==> src/rtl/morse_symbol_decoder.sv <==
// -----------------------------------------------------------------------------
// morse_symbol_decoder
//
// Purpose:
//   Measures key-down (mark) and key-up (space) durations in units of the
//   `tick` strobe, classifies marks as dots or dashes and spaces as
//   intra-character, letter or word gaps, and assembles the elements of one
//   character into a code word that is presented with a one-cycle strobe.
//
// Ports:
//   clk        - clock, rising edge
//   reset_n    - asynchronous active-low reset
//   b          - key level (1 = pressed), already synchronous to clk
//   tick       - one-cycle time-unit strobe
//   dot_out    - one-cycle pulse per classified dot
//   dash_out   - one-cycle pulse per classified dash
//   lg         - one-cycle pulse on a letter gap
//   wg         - one-cycle pulse on a word gap
//   code       - element bits of the finished character (1 = dash, newest at LSB)
//   code_len   - number of valid elements in code
//   code_valid - one-cycle strobe qualifying code, code_len, code_err
//   code_err   - the character had more than MAX_SYM elements
//
// Build option:
//   MORSE_DEBOUNCE_EN - when defined, the key level is filtered so that it only
//   changes after b has held the new level for DEB_LEN consecutive ticks.
//   When undefined the key level is b itself and DEB_LEN is not used.
// -----------------------------------------------------------------------------
module morse_symbol_decoder #(
    parameter int CNT_W   = 16,
    parameter int DOT_MAX = 2,
    parameter int LG_MIN  = 3,
    parameter int WG_MIN  = 7,
    parameter int MAX_SYM = 6,
    parameter int DEB_LEN = 3
) (
    input  logic                         clk,
    input  logic                         reset_n,
    input  logic                         b,
    input  logic                         tick,
    output logic                         dot_out,
    output logic                         dash_out,
    output logic                         lg,
    output logic                         wg,
    output logic [MAX_SYM-1:0]           code,
    output logic [$clog2(MAX_SYM+1)-1:0] code_len,
    output logic                         code_valid,
    output logic                         code_err
);

    localparam int LEN_W = $clog2(MAX_SYM + 1);

    // Reject parameter sets that would make the gap thresholds meaningless.
    if (LG_MIN < 1 || WG_MIN <= LG_MIN || MAX_SYM < 2 || DEB_LEN < 1) begin : g_bad_params
        $error("morse_symbol_decoder: illegal parameter combination");
    end

    typedef enum logic [1:0] {
        IDLE  = 2'd0,
        MARK  = 2'd1,
        SPACE = 2'd2,
        LGAP  = 2'd3
    } state_t;

    logic bl_s;

`ifdef MORSE_DEBOUNCE_EN
    localparam int DEB_W = $clog2(DEB_LEN + 1);

    logic             bl_r;
    logic [DEB_W-1:0] deb_cnt_r;

    // Debounce filter: adopt the new key level only after DEB_LEN ticks of agreement.
    always_ff @(posedge clk or negedge reset_n) begin
        if (!reset_n) begin
            bl_r      <= 1'b0;
            deb_cnt_r <= {DEB_W{1'b0}};
        end else if (b == bl_r) begin
            deb_cnt_r <= {DEB_W{1'b0}};
        end else if (tick) begin
            if (deb_cnt_r == DEB_W'(DEB_LEN - 1)) begin
                bl_r      <= b;
                deb_cnt_r <= {DEB_W{1'b0}};
            end else begin
                deb_cnt_r <= deb_cnt_r + {{(DEB_W-1){1'b0}}, 1'b1};
            end
        end else begin
            deb_cnt_r <= deb_cnt_r;
        end
    end

    assign bl_s = bl_r;
`else
    assign bl_s = b;
`endif

    state_t               state_r,    state_n;
    logic [CNT_W-1:0]     cnt_r,      cnt_n;
    logic [MAX_SYM-1:0]   shreg_r,    shreg_n;
    logic [LEN_W-1:0]     len_r,      len_n;
    logic                 ovf_r,      ovf_n;
    logic                 dot_r,      dot_n;
    logic                 dash_r,     dash_n;
    logic                 lg_r,       lg_n;
    logic                 wg_r,       wg_n;
    logic [MAX_SYM-1:0]   code_r,     code_n;
    logic [LEN_W-1:0]     code_len_r, code_len_n;
    logic                 cv_r,       cv_n;
    logic                 err_r,      err_n;

    logic [CNT_W-1:0]     cnt_inc_s;
    logic                 is_dash_s;

    // The duration counter sticks at all-ones instead of wrapping.
    assign cnt_inc_s = (cnt_r == {CNT_W{1'b1}}) ? cnt_r : (cnt_r + {{(CNT_W-1){1'b0}}, 1'b1});
    assign is_dash_s = (cnt_r > CNT_W'(DOT_MAX));

    // Next-state and registered-output logic; a key edge always takes
    // priority over a coincident tick.
    always_comb begin
        state_n    = state_r;
        cnt_n      = cnt_r;
        shreg_n    = shreg_r;
        len_n      = len_r;
        ovf_n      = ovf_r;
        dot_n      = 1'b0;
        dash_n     = 1'b0;
        lg_n       = 1'b0;
        wg_n       = 1'b0;
        cv_n       = 1'b0;
        code_n     = code_r;
        code_len_n = code_len_r;
        err_n      = err_r;

        case (state_r)
            IDLE: begin
                if (bl_s) begin
                    state_n = MARK;
                    cnt_n   = {CNT_W{1'b0}};
                end else begin
                    state_n = IDLE;
                end
            end

            MARK: begin
                if (!bl_s) begin
                    dash_n = is_dash_s;
                    dot_n  = ~is_dash_s;
                    // A full code word keeps its contents; the extra element
                    // only marks the character as erroneous.
                    if (len_r == LEN_W'(MAX_SYM)) begin
                        ovf_n = 1'b1;
                    end else begin
                        shreg_n = {shreg_r[MAX_SYM-2:0], is_dash_s};
                        len_n   = len_r + {{(LEN_W-1){1'b0}}, 1'b1};
                    end
                    cnt_n   = {CNT_W{1'b0}};
                    state_n = SPACE;
                end else if (tick) begin
                    cnt_n = cnt_inc_s;
                end else begin
                    cnt_n = cnt_r;
                end
            end

            SPACE: begin
                if (bl_s) begin
                    state_n = MARK;
                    cnt_n   = {CNT_W{1'b0}};
                end else if (tick) begin
                    cnt_n = cnt_inc_s;
                    // Counter keeps running into LGAP so the word gap is
                    // measured from the start of the space.
                    if (cnt_inc_s == CNT_W'(LG_MIN)) begin
                        lg_n       = 1'b1;
                        cv_n       = 1'b1;
                        code_n     = shreg_r;
                        code_len_n = len_r;
                        err_n      = ovf_r;
                        shreg_n    = {MAX_SYM{1'b0}};
                        len_n      = {LEN_W{1'b0}};
                        ovf_n      = 1'b0;
                        state_n    = LGAP;
                    end else begin
                        state_n = SPACE;
                    end
                end else begin
                    cnt_n = cnt_r;
                end
            end

            LGAP: begin
                if (bl_s) begin
                    state_n = MARK;
                    cnt_n   = {CNT_W{1'b0}};
                end else if (tick) begin
                    cnt_n = cnt_inc_s;
                    if (cnt_inc_s == CNT_W'(WG_MIN)) begin
                        wg_n    = 1'b1;
                        state_n = IDLE;
                    end else begin
                        state_n = LGAP;
                    end
                end else begin
                    cnt_n = cnt_r;
                end
            end

            default: begin
                state_n = IDLE;
                cnt_n   = {CNT_W{1'b0}};
            end
        endcase
    end

    // State, datapath and output registers.
    always_ff @(posedge clk or negedge reset_n) begin
        if (!reset_n) begin
            state_r    <= IDLE;
            cnt_r      <= {CNT_W{1'b0}};
            shreg_r    <= {MAX_SYM{1'b0}};
            len_r      <= {LEN_W{1'b0}};
            ovf_r      <= 1'b0;
            dot_r      <= 1'b0;
            dash_r     <= 1'b0;
            lg_r       <= 1'b0;
            wg_r       <= 1'b0;
            code_r     <= {MAX_SYM{1'b0}};
            code_len_r <= {LEN_W{1'b0}};
            cv_r       <= 1'b0;
            err_r      <= 1'b0;
        end else begin
            state_r    <= state_n;
            cnt_r      <= cnt_n;
            shreg_r    <= shreg_n;
            len_r      <= len_n;
            ovf_r      <= ovf_n;
            dot_r      <= dot_n;
            dash_r     <= dash_n;
            lg_r       <= lg_n;
            wg_r       <= wg_n;
            code_r     <= code_n;
            code_len_r <= code_len_n;
            cv_r       <= cv_n;
            err_r      <= err_n;
        end
    end

    assign dot_out    = dot_r;
    assign dash_out   = dash_r;
    assign lg         = lg_r;
    assign wg         = wg_r;
    assign code       = code_r;
    assign code_len   = code_len_r;
    assign code_valid = cv_r;
    assign code_err   = err_r;

endmodule
==> config.mk <==
export PLATFORM = ihp-sg13g2
export DESIGN_NAME = morse_symbol_decoder
export DESIGN_NICKNAME = d
export VERILOG_FILES = /design/src/rtl/morse_symbol_decoder.sv
export SDC_FILE = /design/constraint.sdc
export NUM_CORES = 1
export LEC_CHECK = 0
export BUFFER_PORTS_ARGS = -buffer_cell sg13g2_buf_2
export CAP_MARGIN = 20
export CORE_AREA = 24 24 107 110
export DETAILED_ROUTE_END_ITERATION = 12
export DIE_AREA = 0 0 131 134
export PLACE_DENSITY_LB_ADDON = 0.1
export SYNTH_ARGS = -nofsm -noshare
export SYNTH_HDL_FRONTEND = slang
export SYNTH_SLANG_ARGS = --single-unit
==> constraint.sdc <==
create_clock -name clk -period 3.1 [get_ports clk]
set_clock_uncertainty 0.05 [all_clocks]
set_input_delay 0.155 -clock clk [delete_from_list [all_inputs] [get_ports clk]]
set_output_delay 0.155 -clock clk [all_outputs]
set_load 0.05 [all_outputs]
==> impl_results.md, run 1 <==
- Initial Utilization: between 50 and 60%
- DIE WIDTH: about 130 microns
- Most frequent cell after synthesis: dfrbpq_1
- Most common flop cell mapped by yosys: dfrbpq_1
- Vias post-DR: 1,659
- Post-DP HPWL: 4690 microns
- Sum of negative setup slack: 0 ns
- Commonest cells in the netlist: 42 x dfrbpq_1, 25 x nand2_1, 21 x inv_1
- Seq/Total Area, Yosys: a little over half
- Die Area: between 15,000 and 20,000 sq um
- RSZ-0062 raised after global routing: no
- Die Ht: between 100 and 150 microns
- Pin count of the biggest net entering global routing: 9
- Fin nets: between 200 and 300
- Top-area cell type share of the netlist area: between 50% and 60%
- I/O pins: 19
- Core area: ~6900 sq um
- # port buffers: 18
- Routed Antenna Nets: 0
- Leading area contributor after synthesis: dfrbpq_1
- CTS Hold Buffers Added: 0
- RD Place Congestion: a little under 0.5
- Synthesized Nets: ~230
- Fin util: 60.3%
- Pwr Density: 272 nW/um^2
- Synth area leaders: dfrbpq_1 54%, nand2_1 4.8%, o21ai_1 4.5%
- Row count: 22
- Global-route wire length before repair: between 9000 and 10,000 microns
- Clock root buffer: buf_4
- Max Root-Sink Buffers: 2
- WL/cell: 23.6 microns
- Via density: about 6.4
- Worst Path Max Fanout: 8
- Final period utilization: between 50% and 60%
- Final worst slack: 1.50 ns
- Max Slew Vio Count: 0
- Slew Limit Headroom: about 80%
- PostCTS Resize Cnt: 0
- MaxCap Viol Count: 0
- Fin crit period: around 1.6 ns
- CTS Buf Count: 9
- Req. time, crit path: ~3.2 ns
- Status: complete, no violations
- Static Leak: around 190 nW
- Pins over their fanout limit: 0
- Worst vdd ir: roughly 1300 uV
- Worst-skew pair later-pin latency: about 0.23 ns
- 1st-iter DRT viols: 78
- Arrival time of the worst setup path: ~1.7 ns
- Register bit total from synthesis: 42
- CTS clk-pin slew, worst paths: around 0.050 ns
- Final hold violations: 0
- CP Capture Type: register
- # Taps: 0
- Drt first pass iters: 4
- CP Class: reg2reg
- Num Clock Sinks: 42
- TritonCTS clock tree: done
- Worst min path class: in2async
- Yosys Warn Count: 1
- Routed wire length: 6140 microns
- Layout area overhead: 8.57%
- Peak Freq: ~620 MHz
- Htree depth: 3
- Initial antenna violation count: 0
- Tot GR Track Use: between 5 and 6%
- Mapped Cells: 224
- Fillers: 361
- Pre-CTS WS: ~1.5 ns
- Final setup vio count: 0
- Mapped Area: around 3800 sq um
- Vias in the first global route: around 1,700
- Number of diodes: 0
- # DRC: 0
- Overflow after GRT: 0
- Setup repair bufs after CTS: 0
- Syn avg cell area: between 15 and 20 sq um
- Worst Max-Slew Pin Slew: a little under 0.5 ns
- Share of cells above drive strength 1: 13.8%
- Distinct cells, synth: 29
- CP Launch Type: register
-- critical path, stage by stage (launching register included) --
cell and delay (ns):
dfrbpq_1 0.21, nor4_2 0.20, nand3_1 0.20, nor4_2 0.34, buf_1 0.26, mux2_2 0.22
-- where the power goes --
part	switching (W)	internal [W]
sequential	0.0000238	0.000782
combinational	0.0000503	0.0000322
clock	0.000123	0.000112
-- cells by family (layout without fill, tap and decap cells) --
kind of cell           after synthesis  in the layout  synth area share [%]
multiplexers                        11             11                  5.38
buffers and inverters               27             63                  4.71
AO/OA/AOI/OAI                       39             39                  10.6
XOR/XNOR                             1              1                 0.381
flip-flops                          42             42                  54.0
AND/OR/NAND/NOR                    104            104                  25.0
-- path summary, 6_finish.rpt --
kind	slack, ns	depth (start not counted)	to	start
worst min-delay path	0.07	1	cnt_r[2]$_DFFE_PN0P_	reset_n
worst max-delay path	1.50	5	code[5]$_DFFE_PN0P_	cnt_r[7]$_DFFE_PN0P_
min in group clk	0.13	3	len_r[2]$_DFFE_PN0P_	b
worst max register to register	1.50	5	code[5]$_DFFE_PN0P_	cnt_r[7]$_DFFE_PN0P_
worst min register to register	0.25	2	shreg_r[3]$_DFFE_PN0P_	shreg_r[2]$_DFFE_PN0P_
max in group asynchronous	2.24	4	len_r[0]$_DFFE_PN0P_	reset_n
-- flip-flops by register name, summed over array words and instances, names as in the netlist, 2 cells and up --
signal    cells
cnt_r        16
code          6
code_len      3
len_r         3
shreg_r       6
state_r       2
-- cells in the final DEF (no fill, tap or decap) --
cell and n:
nor4_1 4, or3_1 1, a21oi_1 9, xor2_1 1, mux2_2 3, o21ai_1 19
nand4_1 4, nand2b_1 3, and3_1 2, nor2_1 19, mux2_1 8, and2_1 8
nor3_1 13, a22oi_1 3, nand3_1 13, nor2b_1 3, a221oi_1 6, nor3_2 1
buf_1 9, nand3b_1 3, dfrbpq_1 42, inv_1 27, or2_1 1, buf_2 18
and4_1 1, nand2_1 25, a21oi_2 2, buf_4 9, nor4_2 3
-- cell type report --
type	instances	area, sq um	share of cell area (%)
sequential	42	2060	49.7
inverter	21	114	2.76
clock buffer	9	131	3.16
timing repair buffer	27	229	5.53
clock inverter	6	32.7	0.789
multi-input combinational	155	1570	38.0
-- through the flow --
stage / instance area [sq um] / instances / hold WS, ns / power (W)
2_1_floorplan: 3810 / 224 / 0.202 / 0.000869
6_report: 4140 / 260 / 0.0694 / 0.00112
5_1_grt: 4140 / 260 / 0.0451 / 0.00116
3_3_place_gp: 3970 / 245 / 0.238 / 0.000897
4_1_cts: 4140 / 260 / 0.0569 / 0.00113
3_5_place_dp: 3970 / 245 / 0.239 / 0.000898
-- routing by layer --
layer | global-route usage, % | up-vias | part of all wire [%] | wire length [microns]
Metal4 | 0 | 0 | 1.1 | 66
Metal5 | 0 | - | 0 | 0
Metal2 | 13.0 | 756 | 55 | 3390
Metal3 | 7.82 | 20 | 44 | 2680
Metal1 | - | 883 | - | -
No activity file was read; power rests on OpenSTA's default activity.
==> run 2: changes to the inputs <==
--- a/config.mk
+++ b/config.mk
@@ -7,9 +7,9 @@
 export LEC_CHECK = 0
 export BUFFER_PORTS_ARGS = -buffer_cell sg13g2_buf_2
 export CAP_MARGIN = 20
-export CORE_AREA = 24 24 107 110
+export CORE_AREA = 24 24 110 113
 export DETAILED_ROUTE_END_ITERATION = 12
-export DIE_AREA = 0 0 131 134
+export DIE_AREA = 0 0 134 137
 export PLACE_DENSITY_LB_ADDON = 0.1
 export SYNTH_ARGS = -nofsm -noshare
 export SYNTH_HDL_FRONTEND = slang
==> constraint.sdc (replaced) <==
create_clock -name clk -period 1.4 [get_ports clk]
set_clock_uncertainty 0.05 [all_clocks]
set_input_delay 0.07 -clock clk [delete_from_list [all_inputs] [get_ports clk]]
set_output_delay 0.07 -clock clk [all_outputs]
set_load 0.05 [all_outputs]
==> impl_results.md, run 2 (synthesis gave the netlist of run 1 again) <==
- CP Launch Type: register
- Most numerous cell on the critical path: nor4_2
- Crit path max-delay family: simple AND/OR/NAND/NOR gates
- Pins over their fanout limit: 0
- RD Place Congestion: a little under 0.5
- # Taps: 0
- CP Class: reg2reg
- Die Area: 18,400 sq um
- CTS Buf Count: 9
- Layout area overhead: 14.0%
- Worst-skew pair later-pin latency: around 0.23 ns
- Via density: 6.14
- Worst vdd ir: approximately 4700 uV
- Vias post-DR: approximately 1,700
- CP Capture Type: register
- Status: complete, no violations
- Clock root buffer: buf_4
- 1st-iter DRT viols: 133
- Arrival time of the worst setup path: ~1.4 ns
- # DRC: 0
- Final setup vio count: 0
- Worst Max-Slew Pin Slew: around 0.37 ns
- Biggest register: cnt_r
- Initial Utilization: 53.3%
- WL/cell: between 20 and 25 microns
- Die Ht: 137 microns
- Fin Hold WS: 0.0315 ns
- Commonest non-fill, non-tap cells in the layout: 42 x dfrbpq_1, 29 x buf_1, 27 x inv_1
- Initial antenna violation count: 0
- Overflow after GRT: 0
- RSZ-0062 raised after global routing: yes
- Crit-path slowest cell: dfrbpq_1
- Design Area, Final: 4350 sq um
- Sum of negative setup slack: 0 ns
- Drt first pass iters: 4
- Req. time, crit path: between 1 and 1.5 ns
- # port buffers: 18
- Slew Limit Headroom: a little under nine tenths
- Number of diodes: 0
- Final period utilization: 92.5%
- Htree depth: 3
- MaxCap Viol Count: 0
- Pin count of the biggest net entering global routing: 9
- Commonest non-fill, non-tap cell in the layout: dfrbpq_1
- Max reg flops: 16
- Routed Antenna Nets: 0
- CP Cell Sequence: nor4_2, nand3_1, nor4_2, buf_4, mux2_2
- Pwr Density: 575 nW/um^2
- Tot GR Track Use: under 10%
- Finished Layout Cells: ~280
- WP buf/inv: 1
- Worst min path class: in2reg
- Num Clock Sinks: 42
- Fin crit period: ~1.3 ns
- Post-DP HPWL: between 5000 and 6000 microns
- Routed wire length: around 6400 microns
- I/O pins: 19
- Max Slew Vio Count: 0
- Peak Freq: 772 MHz
- Worst Path Max Fanout: 8
- Max Root-Sink Buffers: 2
- Global-route wire length before repair: 10,600 microns
- DIE WIDTH: ~130 microns
- Static Leak: roughly 190 nW
- Vias in the first global route: 1,760
- Worst stage delay on the critical path: around 0.21 ns
- Inst Count DP: about 270
- Fin nets: about 280
- Core area: between 7000 and 8000 sq um
- CTS clk-pin slew, worst paths: 0.05 ns
- Final hold violations: 0
- Row count: 22
- Share of cells above drive strength 1: between 10% and 20%
- DP Area: 4140 sq um
- TritonCTS clock tree: done
[run 2: cell count changes in the layout (fill, tap and decap cells not counted), sizes merged]
cell / previous run / this run
buf: 36 / 59
dlygate4sd3: 0 / 1
[run 2: per-stage QoR]
step / utilization, % / power [W] / setup slack, ns
2_1_floorplan: - / 0.00192 / 0.134
3_3_place_gp: 57.9 / 0.00199 / 0.118
3_5_place_dp: 57.9 / 0.00199 / 0.0503
4_1_cts: 60.2 / 0.00252 / 0.0402
5_1_grt: 60.8 / 0.00261 / -0.000960
6_report: 60.8 / 0.00250 / 0.104
[run 2: final cells by class]
class / count / area, sq um
fillers: 385 / 2800
repair buffers: 51 / 423
multi-input cells: 155 / 1590
clock inverters: 6 / 32.7
clock buffers: 9 / 131
inverters: 21 / 114
flip-flops and latches: 42 / 2060
[run 2: final timing paths]
| check | startpoint | to | slack (ns) | depth (start not counted) |
|---|---|---|---|---|
| worst max register to register | cnt_r[6]$_DFFE_PN0P_ | code[5]$_DFFE_PN0P_ | 0.10 | 5 |
| worst max-delay path | cnt_r[6]$_DFFE_PN0P_ | code[5]$_DFFE_PN0P_ | 0.10 | 5 |
| max in group asynchronous | reset_n | shreg_r[1]$_DFFE_PN0P_ | 0.50 | 4 |
| worst min register to register | shreg_r[4]$_DFFE_PN0P_ | shreg_r[5]$_DFFE_PN0P_ | 0.25 | 2 |
| min in group asynchronous | reset_n | len_r[1]$_DFFE_PN0P_ | 0.36 | 2 |
| worst min-delay path | b | len_r[2]$_DFFE_PN0P_ | 0.03 | 3 |
[run 2: where the power goes]
part | total [W] | internal, W | switching [W]
sequential | 0.00178 | 0.00173 | 0.0000535
combinational | 0.000191 | 0.0000777 | 0.000113
clock | 0.000521 | 0.000249 | 0.000272
total | 0.00250 | 0.00206 | 0.000439
[run 2: timing repair]
action                                  CTS  global route
endpoints found under the hold margin     0             1
gates resized for setup                   0             4
setup buffers                             0             1
endpoints found under the setup margin    0            12
hold buffers                              0             1
[run 2: routing by layer]
metal | wire [microns] | share of wire, % | vias up | track usage (%)
Metal4 | 202 | 3.1 | 0 | 0
Metal2 | 3360 | 52 | 782 | 12.8
Metal5 | 0 | 0 | - | 0
Metal3 | 2890 | 45 | 30 | 8.01
Metal1 | - | - | 932 | -
[run 2: tightest hold or removal path: stages]
cell and delay, ns:
buf_2 0.09, a22oi_1 0.08, inv_1 0.03
==> run 3: changes to the inputs <==
--- a/config.mk
+++ b/config.mk
@@ -11,6 +11,7 @@
 export DETAILED_ROUTE_END_ITERATION = 12
 export DIE_AREA = 0 0 134 137
 export PLACE_DENSITY_LB_ADDON = 0.1
+export REMOVE_ABC_BUFFERS = 1
 export SYNTH_ARGS = -nofsm -noshare
 export SYNTH_HDL_FRONTEND = slang
 export SYNTH_SLANG_ARGS = --single-unit
==> impl_results.md, run 3 (synthesis gave the netlist of run 1 again) <==
- Worst Max-Slew Pin Slew: 0.336 ns
- Int Power: slightly above 0.002 W
- Post-DP HPWL: between 5000 and 6000 microns
- MaxCap Viol Count: 0
- RSZ-0062 raised after global routing: no
- Inst Count DP: 270
- Clk pwr share: between 20% and 30%
- Fillers: 379
- Req. time, crit path: approximately 1.4 ns
- Worst-skew pair later-pin latency: about 0.23 ns
- Share of cells above drive strength 1: 13.9%
- Core area: 7150 sq um
- Initial antenna violation count: 0
- Max reg flops: 16
- Finished Layout Cells: about 290
- Routed wire length: 6260 microns
- Fin nets: ~290
- Pin count of the biggest net entering global routing: 9
- Worst r2r src: cnt_r[1]$_DFFE_PN0P_
- Hold Crit Start: b
- Worst vdd ir: 12,400 uV
- Fin crit period: roughly 1.3 ns
- Number of diodes: 0
- Slew Limit Headroom: about 87%
- Pwr Density: about 570 nW/um^2
- Switching share of power: ~17%
- Design Power: 0.00249 W
- Worst hold path endpoint: len_r[2]$_DFFE_PN0P_
- Fin Hold WS: 0.0576 ns
- Commonest non-fill, non-tap cells in the layout: 42 x dfrbpq_1, 32 x buf_1, 27 x inv_1
- Max Slew Vio Count: 0
- Commonest non-fill, non-tap cell in the layout: dfrbpq_1
- Design Area, Final: between 4000 and 5000 sq um
- CTS Buf Count: 9
- # DRC: 0
- R2R Setup Slk: ~0.071 ns
- Status: complete, no violations
- CP Class: reg2reg
- # port buffers: 18
- CTS clk-pin slew, worst paths: 0.04 ns
- Static Leak: between 150 and 200 nW
- # Taps: 0
- Die Ht: roughly 140 microns
- Routed Antenna Nets: 0
- Reg2reg path depth: 5
- Worst Path Max Fanout: 5
- Sequential cell fraction of total power: between 70 and 80%
- RD Place Congestion: approximately 0.49
- Final setup vio count: 0
- Max Root-Sink Buffers: 2
- Drt first pass iters: 4
- 1st-iter DRT viols: a little under 90
- Worst min path class: in2reg
- Combinational share of power: 7.8%
- Vias post-DR: 1,699
- Hold path depth: 3
- CP Capture Type: register
- Vias in the first global route: between 1,500 and 2,000
- WL/cell: around 22 microns
- Die Area: 18,400 sq um
- Initial Utilization: 53.3%
- Via density: approximately 6
- Global-route wire length before repair: between 10,000 and 15,000 microns
- CP Launch Type: register
- Biggest register: cnt_r
- Final period utilization: around 95%
- TritonCTS clock tree: done
- Reg-to-Reg End: cnt_r[2]$_DFFE_PN0P_
- Num Clock Sinks: 42
- Sw power: 0.000434 W
- Overflow after GRT: 0
- DP Area: between 4000 and 5000 sq um
- Tot GR Track Use: between 4 and 5%
- Final hold violations: 0
- I/O pins: 19
- Arrival time of the worst setup path: between 1 and 1.5 ns
- Peak Freq: between 700 and 800 MHz
- Clock root buffer: buf_4
- Row count: 22
- Htree depth: 3
- Pins over their fanout limit: 0
- Crit path launch: cnt_r[1]$_DFFE_PN0P_
- DIE WIDTH: ~130 microns
- Layout area overhead: 14.5%
-- run 3: per-stage QoR --
step | worst slack [ns] | TNS (ns) | util [%]
after floorplan | -0.0434 | -0.273 | -
after global placement | 0.0925 | 0 | 58.2
after detailed placement | 0.0878 | 0 | 58.2
after CTS | 0.0737 | 0 | 60.5
after global routing | 0.000963 | 0 | 61.1
final | 0.0708 | 0 | 61.1
-- run 3: routing by layer --
layer	share of wire [%]	global-route usage, %	wire, microns	vias up
Metal1	-	-	-	947
Metal2	54	11.9	3410	735
Metal3	43	7.97	2700	17
Metal4	2.4	0.0488	153	0
Metal5	0	0	0	-
-- run 3: worst max path at each step --
stage	slack, ns	endpoint	depth (start not counted)
floorplan	-0.04	code[5]$_DFFE_PN0P_	4
global placement	0.09	len_r[0]$_DFFE_PN0P_	5
detailed placement	0.09	code[5]$_DFFE_PN0P_	5
CTS	0.07	code[5]$_DFFE_PN0P_	5
global route	0.001	cnt_r[2]$_DFFE_PN0P_	5
finish	0.07	cnt_r[2]$_DFFE_PN0P_	5
-- run 3: worst max-delay path, stage by stage (launching register included) --
cell and delay [ns]:
dfrbpq_1 0.22, nand4_1 0.20, or3_1 0.20, nor3_2 0.18, nor3_1 0.10, a221oi_1 0.22
-- run 3: final cells by class --
cell class                      instances  area (sq um)  share of cell area [%]
Clock buffer                            9           131                    2.99
Clock inverter                          6          32.7                   0.748
Inverter                               21           114                    2.62
Multi-Input combinational cell        155          1580                    36.3
Sequential cell                        42          2060                    47.2
Timing Repair Buffer                   54           445                    10.2
-- run 3: what timing repair did --
| item | in CTS | in global routing |
|---|---|---|
| setup buffers | 0 | 1 |
| hold buffers | 0 | 1 |
| endpoints found under the setup margin | 0 | 7 |
| gates resized for setup | 0 | 3 |
| endpoints found under the hold margin | 0 | 2 |
-- run 3: power by group through the flow --
stage | logic [W] | registers, W | clock network (W)
floorplan | 0.000112 | 0.00181 | 0
global placement | 0.000190 | 0.00180 | 0
detailed placement | 0.000195 | 0.00180 | 0
CTS | 0.000196 | 0.00178 | 0.000531
global route | 0.000214 | 0.00179 | 0.000575
finish | 0.000195 | 0.00178 | 0.000514
